**src/rtl/xnor_conv_pe_array_pkg.sv**
```systemverilog
// Shared constants, activation-select encoding and popcount helper for the
// binary 3x3 convolution PE array.
package xnor_conv_pe_array_pkg;

   localparam int unsigned NUM_PE = 9;
   localparam int unsigned ROWS   = 3;
   localparam int unsigned COLS   = 3;
   localparam int unsigned SUM_W  = 5;
   localparam logic [1:0]  CNT_INIT = 2'd3;

   typedef enum logic [1:0] {
      SelHold,
      SelIntop,
      SelRight,
      SelBelow
   } act_sel_e;

   // Pairwise adder tree over the nine XNOR bits.
   function automatic logic [3:0] popcount9(input logic [NUM_PE-1:0] v);
      logic [1:0] p0, p1, p2, p3;
      logic [2:0] q0, q1;
      p0 = {1'b0, v[0]} + {1'b0, v[1]};
      p1 = {1'b0, v[2]} + {1'b0, v[3]};
      p2 = {1'b0, v[4]} + {1'b0, v[5]};
      p3 = {1'b0, v[6]} + {1'b0, v[7]};
      q0 = {1'b0, p0} + {1'b0, p1};
      q1 = {1'b0, p2} + {1'b0, p3};
      return {1'b0, q0} + {1'b0, q1} + {3'b000, v[8]};
   endfunction

endpackage

```
**src/rtl/xnor_pe.sv**
```systemverilog
// One binary PE: weight bit, activation bit with a 4-way next-state mux,
// and the XNOR of the two.
module xnor_pe
   import xnor_conv_pe_array_pkg::*;
(
   input  logic     clk_i,
   input  logic     rst_i,
   input  logic     w_load_i,
   input  logic     w_i,
   input  act_sel_e sel_i,
   input  logic     intop_i,
   input  logic     right_i,
   input  logic     below_i,
   output logic     a_o,
   output logic     xnor_o
);

   logic w_q, w_d;
   logic a_q, a_d;

   always_comb begin
      w_d = w_load_i ? w_i : w_q;
      a_d = a_q;
      unique case (sel_i)
         SelIntop: a_d = intop_i;
         SelRight: a_d = right_i;
         SelBelow: a_d = below_i;
         default:  a_d = a_q;
      endcase
   end

   always_ff @(posedge clk_i or posedge rst_i) begin
      if (rst_i) begin
         w_q <= 1'b0;
         a_q <= 1'b0;
      end else begin
         w_q <= w_d;
         a_q <= a_d;
      end
   end

   assign a_o    = a_q;
   assign xnor_o = ~(a_q ^ w_q);

endmodule

```
**src/rtl/xnor_conv_pe_array.sv**
```systemverilog
// 3x3 XNOR-popcount convolution array: nine PEs, popcount to a signed +/-1
// dot product, and a countdown that emits one valid result per window.
module xnor_conv_pe_array
   import xnor_conv_pe_array_pkg::*;
(
   input  logic              clk,
   input  logic              rst,
   input  logic              start,
   input  logic              weight_control,
   input  logic [NUM_PE-1:0] weight_in,
   input  logic [NUM_PE-1:0] top_start,
   input  logic [NUM_PE-1:0] top_control,
   input  logic [NUM_PE-1:0] side_control,
   input  logic              intop,
   output logic [SUM_W-1:0]  partial_sum_out,
   output logic              valid
);

   logic [NUM_PE-1:0] act;
   logic [NUM_PE-1:0] xnor_bits;
   logic [NUM_PE-1:0] right_n;
   logic [NUM_PE-1:0] below_n;
   act_sel_e          sel [NUM_PE];

   for (genvar k = 0; k < NUM_PE; k++) begin : g_pe
      // Edge PEs see themselves as neighbour, so a shift there is a hold.
      if ((k % COLS) == COLS - 1) begin : g_right_edge
         assign right_n[k] = act[k];
      end else begin : g_right
         assign right_n[k] = act[k+1];
      end
      if ((k / COLS) == ROWS - 1) begin : g_bottom_edge
         assign below_n[k] = act[k];
      end else begin : g_below
         assign below_n[k] = act[k+COLS];
      end

      always_comb begin
         sel[k] = SelHold;
         if (top_start[k]) begin
            sel[k] = SelIntop;
         end else if (start && !top_control[k]) begin
            sel[k] = side_control[k] ? SelRight : SelBelow;
         end
      end

      xnor_pe u_pe (
         .clk_i    (clk),
         .rst_i    (rst),
         .w_load_i (weight_control),
         .w_i      (weight_in[k]),
         .sel_i    (sel[k]),
         .intop_i  (intop),
         .right_i  (right_n[k]),
         .below_i  (below_n[k]),
         .a_o      (act[k]),
         .xnor_o   (xnor_bits[k])
      );
   end

   logic [3:0]       pop;
   logic [SUM_W-1:0] sum;
   logic [1:0]       cnt_q, cnt_d;
   logic [SUM_W-1:0] psum_q, psum_d;
   logic             valid_q, valid_d;
   logic             capture;

   assign pop = popcount9(xnor_bits);
   // 2*pop - 9 wraps correctly into 5-bit two's complement.
   assign sum = {pop, 1'b0} - SUM_W'(NUM_PE);

   always_comb begin
      cnt_d   = cnt_q;
      capture = 1'b0;
      if (start) begin
         cnt_d = CNT_INIT;
      end else if (cnt_q != 2'd0) begin
         cnt_d   = cnt_q - 2'd1;
         capture = (cnt_q == 2'd1);
      end
      valid_d = capture;
      psum_d  = capture ? sum : psum_q;
   end

   always_ff @(posedge clk or posedge rst) begin
      if (rst) begin
         cnt_q   <= 2'd0;
         psum_q  <= '0;
         valid_q <= 1'b0;
      end else begin
         cnt_q   <= cnt_d;
         psum_q  <= psum_d;
         valid_q <= valid_d;
      end
   end

   assign partial_sum_out = psum_q;
   assign valid           = valid_q;

endmodule

```
**config.mk**
```make
export PLATFORM = ihp-sg13g2
export DESIGN_NAME = xnor_conv_pe_array
export DESIGN_NICKNAME = d
export VERILOG_FILES = /design/src/rtl/xnor_conv_pe_array_pkg.sv /design/src/rtl/xnor_pe.sv /design/src/rtl/xnor_conv_pe_array.sv
export SDC_FILE = /design/constraint.sdc
export NUM_CORES = 1
export LEC_CHECK = 0
export BUFFER_PORTS_ARGS = -buffer_cell sg13g2_buf_2
export CAP_MARGIN = 20
export CORE_MARGIN = 20
export CORE_UTILIZATION = 40
export CTS_CLUSTER_SIZE = 5
export DETAILED_ROUTE_END_ITERATION = 12
export PLACE_DENSITY = 0.63
export SYNTH_ARGS = -nofsm -noshare
export SYNTH_HDL_FRONTEND = slang
export SYNTH_SLANG_ARGS = --single-unit
```
**constraint.sdc**
```tcl
create_clock -name clk -period 2.14 [get_ports clk]
set_input_delay 0.107 -clock clk [delete_from_list [all_inputs] [get_ports clk]]
set_output_delay 0.107 -clock clk [all_outputs]
set_load 0.05 [all_outputs]
```
==> results of run 1 <==
-- logic make-up after synthesis --
kind of cell    count (synthesis)
mux                            31
xor+xnor                       26
buf+inv                         9
simple gates                   53
compound gates                 24
flops                          26
-- report_power, final --
part | switching (mW) | internal (mW)
Combinational | 0.409 | 0.297
Clock | 0.0998 | 0.0891
Sequential | 0.0372 | 0.736
Total | 0.546 | 1.12
-- registers in the layout, summed over array words and instances, names as in the netlist --
name and cells:
g_pe.u_pe.a_o 9, partial_sum_out 5, valid 1, cnt_q 2, g_pe.u_pe.w_q 9
-- cell usage after synthesis, drive strengths merged --
| master | count | area share (%) |
|---|---|---|
| or2 | 1 | 0.30 |
| buf | 4 | 1.2 |
| nand3b | 3 | 1.2 |
| and4 | 3 | 1.4 |
| a22oi | 2 | 0.71 |
| mux2 | 31 | 18 |
| nand2b | 1 | 0.30 |
| o21ai | 10 | 3.0 |
| inv | 5 | 0.89 |
| a21oi | 6 | 1.8 |
| and2 | 1 | 0.30 |
| dfrbpq | 26 | 42 |
| nand3 | 3 | 0.89 |
| a221oi | 2 | 0.95 |
| nor2 | 14 | 3.4 |
| nand2 | 5 | 1.2 |
| a21o | 4 | 1.7 |
| xnor2 | 16 | 7.6 |
| and3 | 2 | 0.83 |
| nor2b | 1 | 0.30 |
| nor3 | 6 | 2.0 |
| xor2 | 10 | 4.8 |
| nor4 | 5 | 2.1 |
| nand4 | 8 | 2.9 |
-- routing by layer --
metal   vias up  GRT usage [%]  share of wire [%]
Metal5        -              0                  0
Metal4        0              0               0.40
Metal3        4           8.34                 48
Metal2      547           11.4                 52
Metal1      749              -                  -
-- per-stage QoR --
step	total power, mW	instances	utilization (%)	setup slack [ns]
2_1_floorplan	1.32	169	-	0.397
3_3_place_gp	1.48	220	48.4	0.270
3_5_place_dp	1.49	220	48.4	0.260
4_1_cts	1.68	227	49.5	0.249
5_1_grt	1.77	227	49.5	0.0878
6_report	1.67	227	49.5	0.255
-- area by class of cell --
type	instances	area, um2
inverters	5	27.2
flip-flops and latches	26	1270
clock inverters	2	10.9
fillers	419	3650
repair buffers	55	479
clock buffers	5	72.6
multi-input cells	134	1710
-- final timing paths --
check	startpoint	endpoint	slack (ns)	cells after the start
max reg2reg	g_pe[3].u_pe.a_o	partial_sum_out[3]	0.25	10
min	weight_in[0]	g_pe[0].u_pe.w_q	0.1	2
min reg2reg	partial_sum_out[4]	partial_sum_out[4]	0.30	2
max in group asynchronous	rst	g_pe[6].u_pe.w_q	1.63	3
min in group asynchronous	rst	partial_sum_out[3]	0.22	2
max	g_pe[3].u_pe.a_o	partial_sum_out[3]	0.25	10
-- critical path, cell delays in order, from the launching register on --
cell and delay, ns:
dfrbpq_1 0.21, xor2_1 0.18, xor2_1 0.25, xnor2_1 0.20, o21ai_1 0.10, a221oi_1 0.14, buf_1 0.18, a21o_2 0.16
nand4_1 0.16, nand4_1 0.09, nand4_1 0.11
==> impl_metrics.ini, run 1 <==
[global_route]
grt_max_degree = 9
grt_pass1_wl_mm = 8.64
grt_pass1_vias = 1429
antenna_found_initial = 0
grt.overflow.total = 0
track_usage_pct = 4.84

[floorplan]
start_util_pct = 42.2
die_y_um = 127
tapCellCount = 0
core_um2 = 7220
row_count = 22
io_pins = 47
die-area_um2 = 16200
fp.dieW_um = 127

[timing]
hold_viol = 0
setup_violations = 0
setup_tns_ns = 0
whs_ns = 0.0976
fin_skew_ns = 0.00695
post-route-period-util_pct = 88.1
min_period_ns = 1.89
timing.slew.headroom_pct = 84.8
worst_pin_slew_ns = 0.382
grt_setup_unrepaired = false
drv_fanout = 0
fmax_mhz = 530
drv_slew = 0

[cells_and_area]
final_common_cell = buf_2
layout_common_cells = buf_2 (44), mux2_1 (31), dfrbpq_1 (26)
finish.instance_area_um2 = 3580
drive_above_1_share_pct = 23.3
diodes = 0
nets = 268
areaGrowthSynthToFinish_pct = 17.2

[worst_setup_path]
endpoint_kind = flip-flop
path_max_fanout = 8
start_kind = flip-flop
arrival_ns = 1.96
required_ns = 2.21
crit_type = reg2reg

[routing]
wl_metal4_um = 21
wl_metal2_mm = 2.76
routedWlPerCell_um = 23.4
antenna_left = 0
drt_iter0_drc = 54
first_pass_iters = 4
wl_metal3_mm = 2.53
drt_wl_total_mm = 5.31
viasPerCell = 5.73
drc = 0
vias = 1300

[placed_design]
placed_cell_area_um2 = 3490
portBuffers = 44
place_congestion = 0.543
hpwl_mm = 4.43

[yosys]
synth_seq_cells = 26
synth_area_per_cell_um2 = 18.1
synth.net_count = 210
synth_compound_area_share_pct = 8.14
synthMuxAreaShare_pct = 18.4
yosys.area_share.simple_pct = 17.2
synth-xor-area-share_pct = 12.4
ys_seq_area_share_pct = 41.7
syn_inst = 169
synth_cell_types = 29
syn_area_um2 = 3050
synth_comb_area_leader = multiplexers
ys_warn_count = 1

[clock_network]
clock-root-buffer = buf_4
cts_buffers = 5
htree_levels = 2
ctsHoldBuffers = 0
cts-resized-gates = 0
cts_sinks = 26
cts_tree = done
clk_latency_ns = 0.20
postCtsSetupBuffers = 0
clkTransAtPathRegs_ns = 0.05
clockBufferDepth = 2

[status]
status = completed

[pwr]
p_leak_nw = 247
vdd_ir_drop_max_mv = 2.57
power_density_nw_per_um2 = 466

[min_path]
min_path_type = in2reg

[run]
max-cap-violations = 0
Note: power is estimated with default switching activity, not from simulation.
==> run 2, diff against run 1 <==
- ABC_AREA: not set -> 1
==> run 2 against run 1 <==
- critical path type unchanged
- setup slack improved by 0.14 ns
- count of clock-buffer cells in the layout stayed put
- highest routed layer unchanged
- largest power group unchanged
- hold slack lost 0.035 ns
- clock skew fell by 0.0051 ns
- synthesized cell count rose by 14%
- total power down 7.2%
==> impl_metrics.ini, run 2 <==
[timing]
hold_viol = 0
grt_setup_unrepaired = false
setup_violations = 0
drv_slew = 0
worst_pin_slew_ns = 0.220
fmax_mhz = 572
min_period_ns = 1.75
timing.slew.headroom_pct = 91.2
setup_tns_ns = 0
drv_fanout = 0
post-route-period-util_pct = 81.7
fin_skew_ns = 0.00188

[worst_setup_path]
required_ns = 2.22
start_kind = flip-flop
arrival_ns = 1.82
crit_type = reg2reg
ff2ff_path_depth = 15
endpoint_kind = flip-flop
crit_path_max_incr_delay_ns = 0.24
cpMaxStageDelayCell = dfrbpq_1
path_max_fanout = 4
crit_chain = xor2_1 > nand2_2 > nand3_1 > nand3_1 > nand2_1 > nand2_2 > and2_1 > xnor2_1 > xnor2_1 > inv_2 > nor3_2 > nor2_2 > nand2_2 > nand3_1 > nand2_1

[floorplan]
die_y_um = 125
tapCellCount = 0
row_count = 21
io_pins = 47
start_util_pct = 42.9
die-area_um2 = 15500
fp.dieW_um = 125
core_um2 = 6670

[routing]
drt_wl_total_mm = 5.10
vias = 1319
drc = 0
drt_iter0_drc = 38
first_pass_iters = 4
routedWlPerCell_um = 20.7
viasPerCell = 5.34
antenna_left = 0

[min_path]
min_path_type = in2reg
whs_path_depth = 2

[pwr]
p_leak_nw = 221
vdd_ir_drop_max_mv = 3.88
power_density_nw_per_um2 = 460
total_power_mw = 1.55

[global_route]
grt_max_degree = 9
grt.overflow.total = 0
grt_pass1_vias = 1366
grt_pass1_wl_mm = 8.05
antenna_found_initial = 0
track_usage_pct = 4.62

[run]
max-cap-violations = 0

[cells_and_area]
seq_area_um2 = 1270
areaGrowthSynthToFinish_pct = 17.7
nets = 288
final_common_cell = buf_2
diodes = 0
multiInputGateArea_um2 = 1420
layout_common_cells = buf_2 (44), nand2_1 (30), dfrbpq_1 (26)
drive_above_1_share_pct = 25.9
final_util_pct = 50.4
fill_cells = 398

[yosys]
syn_inst = 193
ys_seq_area_share_pct = 44.6
synth_common_cells = nand2_1 (30), dfrbpq_1 (26), inv_1 (23), nand3_1 (20), o21ai_1 (19)
synth_top_area_share_pct = 44.6
yosys-top-cells-area = dfrbpq_1 (45%), nand2_1 (7.6%), xnor2_1 (6.6%)
ys_warn_count = 1
ys.flop_type = dfrbpq_1
synth_area_per_cell_um2 = 14.8
synth.net_count = 234
synth_cell_types = 26
synth.most_common_cell = nand2_1
syn_area_um2 = 2860
netlist.top_cell.by_area = dfrbpq_1
synth_seq_cells = 26

[clock_network]
cts-resized-gates = 0
htree_levels = 2
clk_latency_ns = 0.19
postCtsSetupBuffers = 0
cts_sinks = 26
cts_tree = done
clockBufferDepth = 2
cts_buffers = 5
clock-root-buffer = buf_4
clkTransAtPathRegs_ns = 0.05
ctsHoldBuffers = 0

[placed_design]
portBuffers = 44
hpwl_mm = 4.37
place_congestion = 0.532

[status]
status = completed
run 2: changes by cell type in the layout (fill, tap and decap cells not counted), moves of 6 or more:
cell and delta:
nand3_1 +17, inv_1 +18, o21ai_1 +9, mux2_1 -22, xor2_1 -6, nand2_1 +25, nand4_1 -8
run 2: power breakdown:
group          internal (mW)  switching (mW)
Combinational          0.243           0.351
Clock                 0.0891          0.0978
Sequential             0.736          0.0302
Total                   1.07           0.479
run 2: final cells by class:
type / instances / share of cell area (%)
repair buffers: 50 / 13.2
flip-flops and latches: 26 / 37.9
clock buffers: 5 / 2.16
clock inverters: 2 / 0.324
multi-input cells: 138 / 42.1
inverters: 26 / 4.37
run 2: per-stage QoR:
step / cell area, um2 / setup slack (ns) / hold WS (ns) / cells
after CTS: 3360 / 0.380 / 0.0544 / 247
after global placement: 3280 / 0.444 / 0.266 / 240
final: 3360 / 0.391 / 0.0625 / 247
after floorplan: 2860 / 0.596 / 0.185 / 193
after global routing: 3360 / 0.165 / 0.0479 / 247
after detailed placement: 3280 / 0.400 / 0.261 / 240
run 2: cells by family after synthesis:
logic type	count (synthesis)	synth area share, %
AOI/OAI and AO/OA	26	8.76
buffers and inverters	29	5.90
DFF	26	44.6
xor gates and xnor gates	17	8.64
and+or+nand+nor	85	25.7
muxes	10	6.41
run 2: final timing paths:
| path | startpoint | end | slack [ns] |
|---|---|---|---|
| max in group asynchronous | rst | g_pe[8].u_pe.w_q | 1.58 |
| min | top_start[8] | g_pe[8].u_pe.a_o | 0.06 |
| min in group asynchronous | rst | g_pe[8].u_pe.a_o | 0.27 |
| min reg2reg | cnt_q[0] | cnt_q[0] | 0.29 |
| max reg2reg | g_pe[1].u_pe.a_o | partial_sum_out[3] | 0.39 |
| max | g_pe[1].u_pe.a_o | partial_sum_out[3] | 0.39 |
run 2: per-layer routing:
| metal | wire length, um | track usage, % | part of all wire (%) | up-vias |
|---|---|---|---|---|
| Metal1 | - | - | - | 758 |
| Metal2 | 2810 | 11.4 | 55 | 549 |
| Metal3 | 2230 | 7.56 | 44 | 12 |
| Metal4 | 68 | 0 | 1.3 | 0 |
| Metal5 | 0 | 0 | 0 | - |
run 2: worst max-delay path: cells and delay by family, from the launching register on:
family,cells,cell delay (ns)
xor+xnor,3,0.44
buf+inv,1,0.08
flops,1,0.24
simple gates,11,0.85
==> run 3, diff against run 2 <==
- ABC_AREA: 1 -> 0
- PLACE_DENSITY: 0.63 -> 0.65
- clock period: 2.14 -> 1.6 ns (I/O delays scaled with it)
==> run 3 against run 2 <==
- the flow now finishes with violations (negative setup slack)
- final cell count grew 6.1%
- count of clock-buffer cells in the layout is the same
- clock power increased by 35%
- wire length is 11% higher
- combinational power increased by 90%
- sequential power is 34% higher
- maximum frequency is 4.4% higher
- register-to-register slack worse by 0.47 ns
- clock skew rose by 0.0025 ns
- critical endpoint unchanged
- largest cell class unchanged
==> impl_metrics.ini, run 3 (synthesized netlist as in run 1, its figures left out) <==
[clock_network]
cts_tree = done
clockBufferDepth = 2
clk_latency_ns = 0.19
clkTransAtPathRegs_ns = 0.05
clock-root-buffer = buf_4
cts_buffers = 5
cts_sinks = 26
ctsHoldBuffers = 0
htree_levels = 2

[routing]
vias = 1464
wl_metal3_mm = 2.60
wl_metal2_mm = 2.88
highest_layer = Metal4
drt_iter0_drc = 40
viasPerCell = 5.59
routedWlPerCell_um = 21.6
drt_wl_total_mm = 5.66
wl_metal4_um = 178
antenna_left = 0
first_pass_iters = 4
drc = 0

[worst_setup_path]
crit_chain = xor2_1 > xor2_1 > xnor2_1 > buf_2 > o21ai_1 > a221oi_1 > buf_2 > a21o_2 > nand4_1 > nand3b_1 > nand4_1
required_ns = 1.67
arrival_ns = 1.75
cpMaxStageDelayCell = dfrbpq_1
crit_path_max_incr_delay_ns = 0.19
crit_type = reg2reg
path_max_fanout = 7
start_kind = flip-flop
endpoint_kind = flip-flop

[timing]
fmax_mhz = 597
grt_setup_unrepaired = true
timing.slew.headroom_pct = 88.3
setup_tns_ns = -0.105
fin_skew_ns = 0.00442
setup_violations = 2
drv_fanout = 0
timing.final.ws_setup_ns = -0.0753
worst_pin_slew_ns = 0.293
drv_slew = 0
min_period_ns = 1.68
post-route-period-util_pct = 105
whs_ns = 0.0721
hold_viol = 0

[run]
max-cap-violations = 0

[cells_and_area]
drive_above_1_share_pct = 22.5
nets = 303
multiInputGateArea_um2 = 1730
finalNonFillerCells = 262
layout_common_cells = buf_2 (47), buf_1 (42), mux2_1 (31)
fill_cells = 426
areaGrowthSynthToFinish_pct = 26.4
seq_area_um2 = 1280
diodes = 0
final_common_cell = buf_2
finish.instance_area_um2 = 3860

[pwr]
p_leak_nw = 228
total_power_mw = 2.41
power_density_nw_per_um2 = 625
vdd_ir_drop_max_mv = 5.17

[floorplan]
die-area_um2 = 16200
die_y_um = 127
fp.dieW_um = 127
row_count = 22
core_um2 = 7220
io_pins = 47
start_util_pct = 42.2
tapCellCount = 0

[min_path]
min_path_type = in2reg

[placed_design]
placed_cell_area_um2 = 3670
post-place-cells = 243
place_congestion = 0.548
hpwl_mm = 4.56
portBuffers = 44

[global_route]
grt_pass1_wl_mm = 9.12
grt.overflow.total = 0
grt_pass1_vias = 1544
grt_max_degree = 9
track_usage_pct = 5.02
antenna_found_initial = 0

[status]
status = finished with violations
violations = negative setup slack
[run 3: critical path: cells and delay by family, from the launching register on]
kind            cells  cell delay [ns]
buf+inv             2             0.27
xor+xnor            3             0.43
simple gates        3             0.34
compound gates      3             0.33
flops               1             0.19
[run 3: layout make-up]
| cell class | instances | share of cell area (%) |
|---|---|---|
| flip-flops and latches | 26 | 33.1 |
| clock inverters | 2 | 0.282 |
| clock buffers | 5 | 1.88 |
| multi-input cells | 134 | 44.7 |
| inverters | 5 | 0.706 |
| repair buffers | 90 | 19.3 |
[run 3: metal layers]
metal	track usage [%]	vias to the layer above
Metal1	-	822
Metal2	11.9	611
Metal3	8.47	31
Metal4	0.147	0
Metal5	0	-
[run 3: worst paths after layout]
path                                  start            endpoint  slack (ns)  cells after the start
setup / recovery           g_pe[3].u_pe.w_q  partial_sum_out[3]       -0.08                     11
hold / removal                 weight_in[0]    g_pe[0].u_pe.w_q        0.07                      2
setup reg to reg           g_pe[3].u_pe.w_q  partial_sum_out[3]       -0.08                     11
hold reg to reg                    cnt_q[1]               valid        0.30                      1
max in group asynchronous               rst    g_pe[5].u_pe.w_q        1.00                      4
min in group asynchronous               rst    g_pe[0].u_pe.w_q        0.16                      2
[run 3: per-stage QoR]
| stage | setup slack (ns) | util (%) |
|---|---|---|
| final | -0.0753 | 53.4 |
| after global placement | -0.0643 | 50.8 |
| after floorplan | -0.0796 | - |
| after global routing | -0.211 | 53.4 |
| after CTS | -0.0654 | 52.5 |
| after detailed placement | -0.110 | 50.8 |
[run 3: timing repair]
| action | 4_1_cts | 5_1_grt |
|---|---|---|
| setup buffers | 5 | 8 |
| endpoints found under the hold margin | 0 | 0 |
| endpoints found under the setup margin | 3 | 4 |
| gates resized for setup | 1 | 2 |
| pin swaps | 7 | 6 |
[run 3: where the power goes]
part / switching [mW] / internal (mW)
Combinational: 0.618 / 0.512
Clock: 0.133 / 0.119
Sequential: 0.0425 / 0.985
